<file path="src/rtl/bfu_pkg.sv">
// Shared types and fixed-point helpers for the pipelined radix-2 butterfly.
// Helpers work on a wide signed carrier so one function serves every stage width.
package bfu_pkg;

  localparam int unsigned WIDTH_DEF = 9;
  localparam int unsigned FRAC_DEF  = WIDTH_DEF - 1;

  typedef logic signed [63:0] wide_t;

  // Arithmetic right shift with optional round-half-up bias of 2^(sh-1).
  function automatic wide_t round_shift(input wide_t v, input int unsigned sh, input logic rnd);
    wide_t r;
    r = v;
    if (rnd && (sh != 0)) r = r + (wide_t'(1) <<< (sh - 1));
    return r >>> sh;
  endfunction

  function automatic logic in_range(input wide_t v, input int unsigned w);
    wide_t hi;
    wide_t lo;
    hi = (wide_t'(1) <<< (w - 1)) - wide_t'(1);
    lo = -(wide_t'(1) <<< (w - 1));
    return (v <= hi) && (v >= lo);
  endfunction

  // Saturate to w-bit signed range, or keep the low w bits sign-extended (wrap).
  function automatic wide_t sat_wrap(input wide_t v, input int unsigned w, input logic sat);
    wide_t hi;
    wide_t lo;
    wide_t r;
    hi = (wide_t'(1) <<< (w - 1)) - wide_t'(1);
    lo = -(wide_t'(1) <<< (w - 1));
    r  = v;
    if (v > hi) begin
      r = sat ? hi : ((v <<< (64 - w)) >>> (64 - w));
    end else if (v < lo) begin
      r = sat ? lo : ((v <<< (64 - w)) >>> (64 - w));
    end
    return r;
  endfunction

endpackage

</file>
<file path="src/rtl/bfu_cmult.sv">
// Two-stage complex multiply b*w: S1 registers the four partial products,
// S2 combines, rounds, shifts by FRAC and clamps to WIDTH+1 bits.
module bfu_cmult
  import bfu_pkg::*;
#(
  parameter int unsigned WIDTH = WIDTH_DEF,
  parameter int unsigned FRAC  = WIDTH - 1,
  parameter int unsigned ROUND = 0
) (
  input  logic             clk,
  input  logic             rst_n,
  input  logic             adv,
  input  logic             in_valid,
  input  logic             v1,
  input  logic [WIDTH-1:0] br,
  input  logic [WIDTH-1:0] bi,
  input  logic [WIDTH-1:0] wr,
  input  logic [WIDTH-1:0] wi,
  output logic [WIDTH:0]   t_r,
  output logic [WIDTH:0]   t_i,
  output logic             t_ovf
);

  localparam int unsigned PW = 2 * WIDTH;
  localparam int unsigned TW = WIDTH + 1;

  logic signed [PW-1:0] prr_q, prr_d, pii_q, pii_d, pri_q, pri_d, pir_q, pir_d;
  logic [TW-1:0] tr_q, tr_d, ti_q, ti_d;
  logic          ovf_q, ovf_d;
  wide_t         pr_w, pi_w;

  always_comb begin
    prr_d = prr_q;
    pii_d = pii_q;
    pri_d = pri_q;
    pir_d = pir_q;
    if (adv && in_valid) begin
      prr_d = PW'($signed(br)) * PW'($signed(wr));
      pii_d = PW'($signed(bi)) * PW'($signed(wi));
      pri_d = PW'($signed(br)) * PW'($signed(wi));
      pir_d = PW'($signed(bi)) * PW'($signed(wr));
    end
  end

  // The clamp always saturates; the SAT choice applies only to the final results.
  always_comb begin
    pr_w  = round_shift(wide_t'(prr_q) - wide_t'(pii_q), FRAC, ROUND != 0);
    pi_w  = round_shift(wide_t'(pri_q) + wide_t'(pir_q), FRAC, ROUND != 0);
    tr_d  = tr_q;
    ti_d  = ti_q;
    ovf_d = ovf_q;
    if (adv && v1) begin
      tr_d  = TW'(sat_wrap(pr_w, TW, 1'b1));
      ti_d  = TW'(sat_wrap(pi_w, TW, 1'b1));
      ovf_d = !in_range(pr_w, TW) || !in_range(pi_w, TW);
    end
  end

  always_ff @(posedge clk or negedge rst_n) begin
    if (!rst_n) begin
      prr_q <= '0;
      pii_q <= '0;
      pri_q <= '0;
      pir_q <= '0;
      tr_q  <= '0;
      ti_q  <= '0;
      ovf_q <= 1'b0;
    end else begin
      prr_q <= prr_d;
      pii_q <= pii_d;
      pri_q <= pri_d;
      pir_q <= pir_d;
      tr_q  <= tr_d;
      ti_q  <= ti_d;
      ovf_q <= ovf_d;
    end
  end

  assign t_r   = tr_q;
  assign t_i   = ti_q;
  assign t_ovf = ovf_q;

endmodule

</file>
<file path="src/rtl/bfu_pipe.sv">
// Pipelined radix-2 DIT butterfly op1 = a + b*w, op2 = a - b*w with a single
// global advance, operand-isolated data registers and sticky overflow.
module bfu_pipe
  import bfu_pkg::*;
#(
  parameter int unsigned WIDTH = WIDTH_DEF,
  parameter int unsigned FRAC  = WIDTH - 1,
  parameter int unsigned ROUND = 0,
  parameter int unsigned SAT   = 1
) (
  input  logic             clk,
  input  logic             rst_n,
  input  logic             in_valid,
  output logic             in_ready,
  input  logic [WIDTH-1:0] in_ar,
  input  logic [WIDTH-1:0] in_ai,
  input  logic [WIDTH-1:0] in_br,
  input  logic [WIDTH-1:0] in_bi,
  input  logic [WIDTH-1:0] in_wr,
  input  logic [WIDTH-1:0] in_wi,
  input  logic             in_scale,
  output logic             out_valid,
  input  logic             out_ready,
  output logic [WIDTH-1:0] op1r,
  output logic [WIDTH-1:0] op1i,
  output logic [WIDTH-1:0] op2r,
  output logic [WIDTH-1:0] op2i,
  output logic             out_ovf,
  output logic             ovf_sticky,
  input  logic             ovf_clr
);

  logic             adv;
  logic             v1_q, v1_d, v2_q, v2_d, v3_q, v3_d;
  logic [WIDTH-1:0] a1r_q, a1r_d, a1i_q, a1i_d, a2r_q, a2r_d, a2i_q, a2i_d;
  logic             sc1_q, sc1_d, sc2_q, sc2_d;
  logic [WIDTH-1:0] op_q [4];
  logic [WIDTH-1:0] op_d [4];
  logic             ovf_q, ovf_d, sticky_q, sticky_d;
  logic [WIDTH:0]   t_r, t_i;
  logic             t_ovf;
  wide_t            s [4];
  logic             s_ovf;

  assign adv      = !v3_q || out_ready;
  assign in_ready = adv;

  bfu_cmult #(
    .WIDTH (WIDTH),
    .FRAC  (FRAC),
    .ROUND (ROUND)
  ) u_cmult (
    .clk      (clk),
    .rst_n    (rst_n),
    .adv      (adv),
    .in_valid (in_valid),
    .v1       (v1_q),
    .br       (in_br),
    .bi       (in_bi),
    .wr       (in_wr),
    .wi       (in_wi),
    .t_r      (t_r),
    .t_i      (t_i),
    .t_ovf    (t_ovf)
  );

  always_comb begin
    v1_d     = v1_q;
    v2_d     = v2_q;
    v3_d     = v3_q;
    a1r_d    = a1r_q;
    a1i_d    = a1i_q;
    sc1_d    = sc1_q;
    a2r_d    = a2r_q;
    a2i_d    = a2i_q;
    sc2_d    = sc2_q;
    sticky_d = sticky_q;
    if (adv) begin
      v1_d = in_valid;
      v2_d = v1_q;
      v3_d = v2_q;
    end
    if (adv && in_valid) begin
      a1r_d = in_ar;
      a1i_d = in_ai;
      sc1_d = in_scale;
    end
    if (adv && v1_q) begin
      a2r_d = a1r_q;
      a2i_d = a1i_q;
      sc2_d = sc1_q;
    end
    // A flagged transfer overrides a simultaneous clear.
    if (ovf_clr) sticky_d = 1'b0;
    if (v3_q && out_ready && ovf_q) sticky_d = 1'b1;
  end

  always_comb begin
    s[0]  = wide_t'($signed(a2r_q)) + wide_t'($signed(t_r));
    s[1]  = wide_t'($signed(a2i_q)) + wide_t'($signed(t_i));
    s[2]  = wide_t'($signed(a2r_q)) - wide_t'($signed(t_r));
    s[3]  = wide_t'($signed(a2i_q)) - wide_t'($signed(t_i));
    s_ovf = t_ovf;
    op_d  = op_q;
    ovf_d = ovf_q;
    for (int unsigned i = 0; i < 4; i++) begin
      if (sc2_q) s[i] = round_shift(s[i], 1, ROUND != 0);
      if (!in_range(s[i], WIDTH)) s_ovf = 1'b1;
    end
    if (adv && v2_q) begin
      for (int unsigned i = 0; i < 4; i++) begin
        op_d[i] = WIDTH'(sat_wrap(s[i], WIDTH, SAT != 0));
      end
      ovf_d = s_ovf;
    end
  end

  always_ff @(posedge clk or negedge rst_n) begin
    if (!rst_n) begin
      v1_q     <= 1'b0;
      v2_q     <= 1'b0;
      v3_q     <= 1'b0;
      a1r_q    <= '0;
      a1i_q    <= '0;
      sc1_q    <= 1'b0;
      a2r_q    <= '0;
      a2i_q    <= '0;
      sc2_q    <= 1'b0;
      op_q     <= '{default: '0};
      ovf_q    <= 1'b0;
      sticky_q <= 1'b0;
    end else begin
      v1_q     <= v1_d;
      v2_q     <= v2_d;
      v3_q     <= v3_d;
      a1r_q    <= a1r_d;
      a1i_q    <= a1i_d;
      sc1_q    <= sc1_d;
      a2r_q    <= a2r_d;
      a2i_q    <= a2i_d;
      sc2_q    <= sc2_d;
      op_q     <= op_d;
      ovf_q    <= ovf_d;
      sticky_q <= sticky_d;
    end
  end

  assign out_valid  = v3_q;
  assign op1r       = op_q[0];
  assign op1i       = op_q[1];
  assign op2r       = op_q[2];
  assign op2i       = op_q[3];
  assign out_ovf    = ovf_q;
  assign ovf_sticky = sticky_q;

endmodule

</file>
<file path="config.mk">
export PLATFORM = ihp-sg13g2
export DESIGN_NAME = bfu_pipe
export DESIGN_NICKNAME = d
export VERILOG_FILES = /design/src/rtl/bfu_pkg.sv /design/src/rtl/bfu_cmult.sv /design/src/rtl/bfu_pipe.sv
export SDC_FILE = /design/constraint.sdc
export NUM_CORES = 1
export LEC_CHECK = 0
export BUFFER_PORTS_ARGS = -buffer_cell sg13g2_buf_2
export CORE_MARGIN = 17
export CORE_UTILIZATION = 30
export CTS_BUF_LIST = sg13g2_buf_4
export CTS_CLUSTER_SIZE = 7
export DETAILED_ROUTE_END_ITERATION = 16
export GPL_ROUTABILITY_DRIVEN = 0
export MAX_ROUTING_LAYER = Metal4
export PLACE_DENSITY_LB_ADDON = 0.3
export SETUP_SLACK_MARGIN = 0.15
export SKIP_CTS_REPAIR_TIMING = 1
export SLEW_MARGIN = 20
export SYNTH_ARGS = -nofsm -noshare
export SYNTH_HDL_FRONTEND = slang
export SYNTH_SLANG_ARGS = --single-unit
</file>
<file path="constraint.sdc">
create_clock -name clk -period 6.15 [get_ports clk]
set_input_delay 1.23 -clock clk [delete_from_list [all_inputs] [get_ports clk]]
set_output_delay 1.23 -clock clk [all_outputs]
set_load 0.03 [all_outputs]
</file>
==> impl_metrics.json, run 1 <==
{
  "status": "finished with violations",
  "violations": "fanout limit",
  "critPathArrivalTime_ns": 4.70,
  "clkSinkCount": 172,
  "cp.required_ns": 6.44,
  "clkLatencyLatePin_ns": 0.41,
  "cts_tree": "built",
  "layout_common_cells": "nand2_1 (634), xnor2_1 (469), o21ai_1 (430), nor2_1 (303), buf_1 (281)",
  "yosys_warnings": 1,
  "synth-seq-area-share_pct": 17.8,
  "tapCellCount": 0,
  "vias": 24988,
  "synth_top_area_share_pct": 17.8,
  "dpl.hpwl_um": 86300,
  "nFillCells": 10937,
  "timing.final.crit_share_pct": 71.9,
  "core_mm2": 0.156,
  "fp.dieW_um": 432,
  "cp-end-kind": "register",
  "final_area_mm2": 0.0461,
  "max_stage_delay_ns": 0.29,
  "grt_pass1_vias": 25050,
  "drt_iter0_markers": 1055,
  "crit_buf_inv": 4,
  "final_cell_count_no_fill": 3995,
  "die_area_mm2": 0.186,
  "synth-seq-cells": 172,
  "grt_antenna_before_repair": 0,
  "finalCoreUtilization_pct": 29.5,
  "synth_area_leaders": "dfrbpq_1 (18%), xnor2_1 (14%), nand2_1 (9.7%)",
  "die_h_um": 432,
  "start_util_pct": 30.4,
  "critPathLaunchType": "input port",
  "grt_overflow": 0,
  "report.final.hold_viol_count": 0,
  "placementRows": 104,
  "wire_per_inst_um": 25.8,
  "numCtsBuffers": 49,
  "grtUsageTotal_pct": 9.73,
  "power_density_mw_per_mm2": 183,
  "syn-num-nets": 4051,
  "portBuffers": 99,
  "cts-root-buf": "buf_4",
  "final_common_cell": "nand2_1",
  "setup_viol": 0,
  "critPathKind": "input port to register",
  "crit_family": "compound AO/OA/AOI/OAI gates",
  "crit_path_top_delay_cell": "xor2_1",
  "min_period_ns": 4.42,
  "design_power_total_mw": 8.46,
  "peakVddDrop_mv": 6.21,
  "n_antenna_cell": 0,
  "cts.clk_slew.worst_paths_ns": 0.04,
  "tns_ns": 0,
  "antenna_left": 0,
  "ys_types": 39,
  "grt_max_degree": 17,
  "grt_pass1_wl_um": 160000,
  "h-tree-depth": 5,
  "tightest_slew_ns": 0.507,
  "holdCritPathClass": "register to register",
  "drive_gt1_share_pct": 4.51,
  "placed_area_mm2": 0.0453,
  "skew_ns": 0.0137,
  "p_leak_nw": 7000,
  "critical_path.cell_chain": "buf_2, buf_1, buf_1, buf_1, nand2_1, xnor2_1, xor2_1, xnor2_1, a21o_1, a221oi_1, o21ai_1, a21oi_1, a221oi_1, a21o_2, nand3b_1, a21o_2, a21oi_2, a21oi_2, a21oi_2, xor2_1, o21ai_1",
  "first_pass_iters": 5,
  "max_freq_mhz": 226,
  "maxCapViolations": 0,
  "placedCellCount": 3934,
  "area_growth_pct": -2.87,
  "yosys.area.top_type": "dfrbpq_1",
  "rsz0062_at_grt": "false",
  "syn_area_mm2": 0.0475,
  "slew_violations": 0,
  "path_max_fanout": 8,
  "clockBufferDepth": 3,
  "nets": 4045,
  "slew_headroom_pct": 79.8,
  "drcViolationCount": 0,
  "synthCells": 3991,
  "via_per_inst": 6.25,
  "syn_area_per_cell_um2": 11.9,
  "ios": 100,
  "drt_wl_total_um": 103000,
  "drv_fanout": 1
}
logic make-up (layout without fill, tap and decap cells):
family,Yosys count,in the layout,synth area share (%)
compound gates,945,945,20.0
xor+xnor,641,641,19.6
buf+inv,576,580,12.3
flops,172,172,17.8
mux,68,68,2.60
simple gates,1589,1589,27.7
flip-flops by register name (all words and copies together) (netlist names), 9 cells and up:
name           count
u_cmult.pii_q     18
u_cmult.prr_q     18
u_cmult.pri_q     18
a1i_q              9
a2i_q              9
op1i               9
op2r               9
u_cmult.t_i       10
u_cmult.t_r       10
op2i               9
a2r_q              9
a1r_q              9
op1r               9
u_cmult.pir_q     18
report_power, final:
part | total, mW | switching, mW | internal [mW]
combinational | 5.37 | 3.17 | 2.19
sequential | 2.50 | 0.298 | 2.21
clock | 0.590 | 0.286 | 0.297
final cells by class:
| cell class | count | area, µm² | share of cell area (%) |
|---|---|---|---|
| multi-input cells | 3243 | 33200 | 72.0 |
| clock buffers | 49 | 711 | 1.54 |
| inverters | 139 | 764 | 1.66 |
| repair buffers | 380 | 2940 | 6.37 |
| clock inverters | 12 | 65.3 | 0.142 |
| flip-flops and latches | 172 | 8430 | 18.3 |
worst reg2reg max path, stage delays in order, from the launching register on:
cell and delay, ns:
dfrbpq_1 0.26, nand2b_1 0.18, o21ai_1 0.12, nand2_1 0.11
a21oi_1 0.20, a21o_1 0.16, o21ai_1 0.10, o21ai_1 0.12
nand2_1 0.12, a21oi_1 0.10, or2_1 0.12, a21o_1 0.12
o21ai_1 0.10, o21ai_1 0.24, o21ai_1 0.12, and2_1 0.18
or4_1 0.21, nor4_1 0.15, a21oi_1 0.05
per-layer routing:
metal	GRT usage, %	up-vias	wire (µm)
Metal2	15.9	11312	50500
Metal1	-	13241	-
Metal3	12.5	435	49800
Metal4	0.177	0	2940
Metal5	-	-	0
path summary, 6_finish.rpt:
check	startpoint	end	slack [ns]	cells past startpoint
setup / recovery	in_br[1]	u_cmult.prr_q[15]	1.73	21
hold / removal	op2i[1]	op2i[1]	0.29	2
setup reg to reg	u_cmult.t_i[0]	out_ovf	3.27	18
hold reg to reg	op2i[1]	op2i[1]	0.29	2
max in group asynchronous	rst_n	u_cmult.pir_q[8]	3.70	7
min in group asynchronous	rst_n	a1i_q[1]	1.19	2
synth_stat cells:
master    count
nand2_1     634
xnor2_1     469
o21ai_1     430
nor2_1      303
buf_1       264
a21oi_1     233
dfrbpq_1    172
xor2_1      172
inv_1       135
nand2b_1    116
a22oi_1     113
and2_1      105
a21o_1      101
or2_1        81
mux2_1       68
nor2b_1      65
nand3_1      64
nor3_1       64
buf_8        62
a221oi_1     60
nand4_1      59
buf_2        58
buf_4        40
nand3b_1     20
nor4_1       17
or3_1        17
and3_1       15
buf_16       13
nand2_2      10
a21oi_2       5
and4_1        5
inv_2         4
nor3_2        4
or4_1         4
a21o_2        3
nor2_2        3
and2_2        1
and3_2        1
or2_2         1
metrics by stage:
step / hold slack (ns) / setup WS, ns
finish: 0.285 / 1.73
global route: 0.306 / 1.38
CTS: 0.289 / 1.70
detailed placement: 0.278 / 1.27
global placement: 0.275 / 1.37
floorplan: 0.260 / 2.16
Note: power is estimated with default switching activity, not from simulation.
==> run 2, diff against run 1 <==
clock period = 4 ns   (was 6.15 ns; I/O delays follow)
==> run 2 against run 1 <==
The flow still finishes with violations (fanout limit). Clock-buffer cell count is the same. Via count grew 1.8%. Clock power grew 55%. Power grew 56%. Sequential cell count is the same. Clock skew grew 0.0072 ns. Design area grew 3.0%. Routed wire length grew 1.4%. Cell count grew 3.9%. Largest cell class unchanged. Core utilization grew 0.88 points. Critical path type unchanged. Critical path depth shrank 1. Highest routed layer unchanged. Critical endpoint is now u_cmult.pii_q[16].
==> impl_metrics.json, run 2 (synthesis gave the netlist of run 1 again) <==
{
  "final_common_cell": "nand2_1",
  "cts-root-buf": "buf_4",
  "ios": 100,
  "tapCellCount": 0,
  "numCtsBuffers": 49,
  "vias": 25445,
  "first_pass_iters": 5,
  "drt_wl_total_um": 105000,
  "core_mm2": 0.156,
  "portBuffers": 99,
  "min_period_ns": 3.51,
  "area_growth_pct": 0.0345,
  "peakVddDrop_mv": 14.7,
  "violations": "fanout limit",
  "start_util_pct": 30.4,
  "die_area_mm2": 0.186,
  "reg2reg_slack_ns": 1.08,
  "timing.final.crit_share_pct": 87.9,
  "placementRows": 104,
  "layout_common_cells": "nand2_1 (634), xnor2_1 (469), o21ai_1 (430), buf_1 (373), nor2_1 (303)",
  "wire_per_inst_um": 25.2,
  "finalCoreUtilization_pct": 30.4,
  "power_density_mw_per_mm2": 277,
  "final_cell_count_no_fill": 4149,
  "grt_max_degree": 17,
  "h-tree-depth": 5,
  "n_antenna_cell": 0,
  "worst_hold_startpoint": "op2i[1]",
  "clockBufferDepth": 3,
  "maxCapViolations": 0,
  "r2r.worst_path.cells": 18,
  "critPathKind": "input port to register",
  "setup_slack_ns": 0.485,
  "tightest_slew_ns": 0.368,
  "timing.rr.start": "u_cmult.t_i[0]",
  "hold_slack_ns": 0.284,
  "slew_headroom_pct": 85.3,
  "critPathArrivalTime_ns": 3.82,
  "slew_violations": 0,
  "rsz0062_at_grt": "false",
  "tns_ns": 0,
  "die_h_um": 432,
  "status": "finished with violations",
  "cp.required_ns": 4.30,
  "pre_cts_slack_ns": 0.0718,
  "setup_viol": 0,
  "nets": 4199,
  "grt_antenna_before_repair": 0,
  "clkLatencyLatePin_ns": 0.42,
  "r2r-end": "out_ovf",
  "grt_pass1_wl_um": 161000,
  "holdCritPathClass": "register to register",
  "grt_overflow": 0,
  "path_max_fanout": 8,
  "drcViolationCount": 0,
  "antenna_left": 0,
  "p_leak_nw": 6940,
  "grt_pass1_vias": 25389,
  "critPathLaunchType": "input port",
  "via_per_inst": 6.13,
  "placedCellCount": 4088,
  "whs_path_depth": 2,
  "clkSinkCount": 172,
  "grtUsageTotal_pct": 9.80,
  "hold_end": "op2i[1]",
  "report.final.hold_viol_count": 0,
  "drv_fanout": 1,
  "max_freq_mhz": 285,
  "dpl.hpwl_um": 87800,
  "cts.clk_slew.worst_paths_ns": 0.05,
  "drt_iter0_markers": 1200,
  "drive_gt1_share_pct": 5.83,
  "fp.dieW_um": 432,
  "skew_ns": 0.0209,
  "cp-end-kind": "register",
  "cts_tree": "built"
}
[run 2: cell count changes in the layout (fill, tap and decap cells not counted), sizes merged]
cell,previous run,this run
buf,429,583
[run 2: per-stage QoR]
| step | power [mW] | area [µm²] |
|---|---|---|
| 6_report | 13.2 | 47500 |
| 4_1_cts | 13.3 | 47500 |
| 5_1_grt | 14.4 | 47500 |
| 2_1_floorplan | 10.5 | 47500 |
| 3_3_place_gp | 12.3 | 46700 |
| 3_5_place_dp | 12.4 | 46700 |
[run 2: cell type report]
class	count	area [µm²]
Sequential cell	172	8430
Clock buffer	49	711
Multi-Input combinational cell	3243	33200
Fill cell	10828	109000
Timing Repair Buffer	534	4310
Clock inverter	12	65.3
Inverter	139	764
[run 2: worst max-delay path: stages]
cell and delay, ns:
buf_2 0.10, buf_1 0.20, buf_1 0.20, buf_1 0.20, xor2_1 0.23, xnor2_1 0.25, and2_1 0.24, nor2_1 0.07
o21ai_1 0.18, o21ai_1 0.10, nand2_1 0.12, xnor2_1 0.15, xnor2_1 0.17, xor2_1 0.15, xnor2_1 0.14, inv_1 0.09
or3_1 0.16, mux2_1 0.11, nand4_1 0.05, mux2_1 0.09
[run 2: worst max path at each step]
stage / start / end / slack (ns) / depth (start not counted)
2_1_floorplan: in_wi[0] / u_cmult.pri_q[17] / 0.44 / 26
3_5_place_dp: in_wi[4] / u_cmult.pii_q[16] / 0.07 / 20
6_report: in_wi[4] / u_cmult.pii_q[16] / 0.49 / 20
4_1_cts: in_wi[4] / u_cmult.pii_q[16] / 0.51 / 20
5_1_grt: in_bi[1] / u_cmult.pii_q[15] / 0.20 / 21
3_3_place_gp: in_wi[4] / u_cmult.pii_q[16] / 0.09 / 20
[run 2: per-layer routing]
metal / GRT usage (%) / vias to the layer above / wire length (µm)
Metal1: - / 13552 / -
Metal2: 16.1 / 11483 / 51600
Metal3: 12.5 / 410 / 50200
Metal4: 0.150 / 0 / 2830
Metal5: - / - / 0
[run 2: power by group]
part | internal, mW | switching (mW)
clock | 0.458 | 0.448
combinational | 3.48 | 4.92
sequential | 3.39 | 0.471
==> run 3, diff against run 2 <==
BUFFER_PORTS_ARGS = -buffer_cell sg13g2_buf_1   (was -buffer_cell sg13g2_buf_2)
CAP_MARGIN = 0   (was not set)
CORE_UTILIZATION = 55   (was 30)
==> run 3 against run 2 <==
The flow still finishes with violations (fanout limit). Critical path type unchanged. Clock skew is 0.0014 ns lower. Largest power group unchanged. Clock power is essentially flat. Critical path depth up 3. Sequential cell count is the same. Highest routed layer unchanged. Core utilization up 25 points. Setup slack worse by 0.059 ns. Combinational power down 3.7%. Via count grew 1.1%.
==> impl_metrics.json, run 3 (synthesis gave the netlist of run 1 again) <==
{
  "status": "finished with violations",
  "violations": "fanout limit",
  "nFillCells": 5246,
  "timing.final.crit_share_pct": 89.3,
  "cts-root-buf": "buf_4",
  "nets": 4182,
  "min_period_ns": 3.57,
  "skew_ns": 0.0195,
  "path_common_cell": "xnor2_1",
  "power.switching_mw": 5.59,
  "path_max_fanout": 8,
  "cts.clk_slew.worst_paths_ns": 0.04,
  "critPathLaunchType": "input port",
  "max_freq_mhz": 280,
  "report.final.hold_viol_count": 0,
  "slew_headroom_pct": 85.2,
  "p_comb_share_pct": 63.0,
  "clockBufferDepth": 3,
  "multi_input_area_mm2": 0.0332,
  "drt_iter0_markers": 1645,
  "maxCapViolations": 0,
  "tns_ns": 0,
  "portBuffers": 99,
  "drive_gt1_share_pct": 3.53,
  "h-tree-depth": 5,
  "critPathKind": "input port to register",
  "crit_buf_inv": 5,
  "power_density_mw_per_mm2": 272,
  "antenna_left": 0,
  "clkSinkCount": 172,
  "first_pass_iters": 5,
  "grt_max_degree": 17,
  "placementRows": 77,
  "peakVddDrop_mv": 11.2,
  "drv_fanout": 1,
  "area_growth_pct": -0.348,
  "wire_per_inst_um": 22.8,
  "critPathArrivalTime_ns": 3.84,
  "grt_antenna_before_repair": 0,
  "grt_pass1_vias": 24649,
  "cp-end-kind": "register",
  "register_area_mm2": 0.00843,
  "fp.dieW_um": 328,
  "n_antenna_cell": 0,
  "critical_path.cell_chain": "buf_1, buf_8, buf_2, nand2_1, xnor2_1, xnor2_1, xnor2_1, nor2b_1, a221oi_1, buf_2, or3_1, and2_1, o21ai_1, and2_1, and3_1, o21ai_1, and4_1, a221oi_1, buf_1, nand2b_1, nand2_1, xnor2_1, o21ai_1",
  "clkPwrFrac_pct": 7.1,
  "core_mm2": 0.0854,
  "switching_share_pct": 43.5,
  "vias": 25720,
  "via_per_inst": 6.22,
  "grt_overflow": 0,
  "cts_tree": "built",
  "rsz0062_at_grt": "true",
  "drt_wl_total_um": 94300,
  "setup_viol": 0,
  "ios": 100,
  "grt_pass1_wl_um": 150000,
  "holdCritPathClass": "register to register",
  "start_util_pct": 55.6,
  "cp.required_ns": 4.26,
  "layout_common_cells": "nand2_1 (633), xnor2_1 (469), buf_1 (455), o21ai_1 (430), nor2_1 (303)",
  "drcViolationCount": 0,
  "numCtsBuffers": 49,
  "max_stage_delay_ns": 0.24,
  "crit_path_top_delay_cell": "a221oi_1",
  "intPower_mw": 7.26,
  "dpl.hpwl_um": 78500,
  "clkLatencyLatePin_ns": 0.41,
  "die_area_mm2": 0.107,
  "p_leak_nw": 2540,
  "crit_family": "simple AND/OR/NAND/NOR gates",
  "grtUsageTotal_pct": 15.5,
  "design_power_total_mw": 12.9,
  "tightest_slew_ns": 0.371,
  "seq_power_share_pct": 30.0,
  "die_h_um": 328,
  "tapCellCount": 0,
  "final_common_cell": "nand2_1",
  "slew_violations": 0
}
run 3: changes by cell type in the layout (fill, tap and decap cells not counted), moves of 5 or more:
cell   before  now
buf_1     373  455
buf_2     149   39
buf_4      52   58
buf_8       9   14
run 3: power by group through the flow:
| stage | Clock [mW] | Combinational, mW | Sequential [mW] |
|---|---|---|---|
| 6_report | 0.911 | 8.09 | 3.85 |
| 5_1_grt | 0.999 | 9.04 | 3.93 |
| 4_1_cts | 0.919 | 8.08 | 3.85 |
| 3_5_place_dp | 0 | 8.05 | 3.88 |
| 3_3_place_gp | 0 | 7.92 | 3.87 |
| 2_1_floorplan | 0 | 6.82 | 3.72 |
run 3: layout make-up:
cell class,instances,area share [%]
multi-input cells,3243,70.2
flip-flops and latches,172,17.8
repair buffers,517,8.70
inverters,139,1.61
clock buffers,49,1.50
clock inverters,12,0.138
run 3: tightest hold or removal path: cells and delay by family, from the launching register on:
family,cells,cell delay [ns]
AOI/OAI and AO/OA,1,0.04
and+or+nand+nor,1,0.03
DFF,1,0.18
run 3: final timing paths:
check / start / to / slack [ns] / cells past startpoint
max reg2reg: a2i_q[0] / out_ovf / 1.12 / 18
max in group asynchronous: rst_n / u_cmult.pri_q[3] / 2.32 / 5
max: in_bi[4] / u_cmult.pir_q[15] / 0.43 / 23
min: op1i[6] / op1i[6] / 0.29 / 2
min reg2reg: op1i[6] / op1i[6] / 0.29 / 2
min in group asynchronous: rst_n / v2_q / 0.87 / 2
run 3: through the flow:
stage | cells | cell area, µm² | hold WS, ns | utilization [%] | worst slack [ns]
floorplan | 3991 | 47500 | 0.260 | - | 0.443
global placement | 4064 | 46500 | 0.272 | 54.4 | -0.0329
detailed placement | 4064 | 46500 | 0.277 | 54.4 | -0.0944
CTS | 4125 | 47200 | 0.289 | 55.3 | 0.335
global route | 4132 | 47300 | 0.295 | 55.4 | 0.133
finish | 4132 | 47300 | 0.286 | 55.4 | 0.426
run 3: metal layers:
metal	GRT usage [%]	share of wire, %	vias up	routed length (µm)
Metal5	-	0	-	0
Metal4	0.399	6.0	0	5640
Metal3	17.5	43	784	40700
Metal2	28.1	51	11408	48000
Metal1	-	-	13528	-
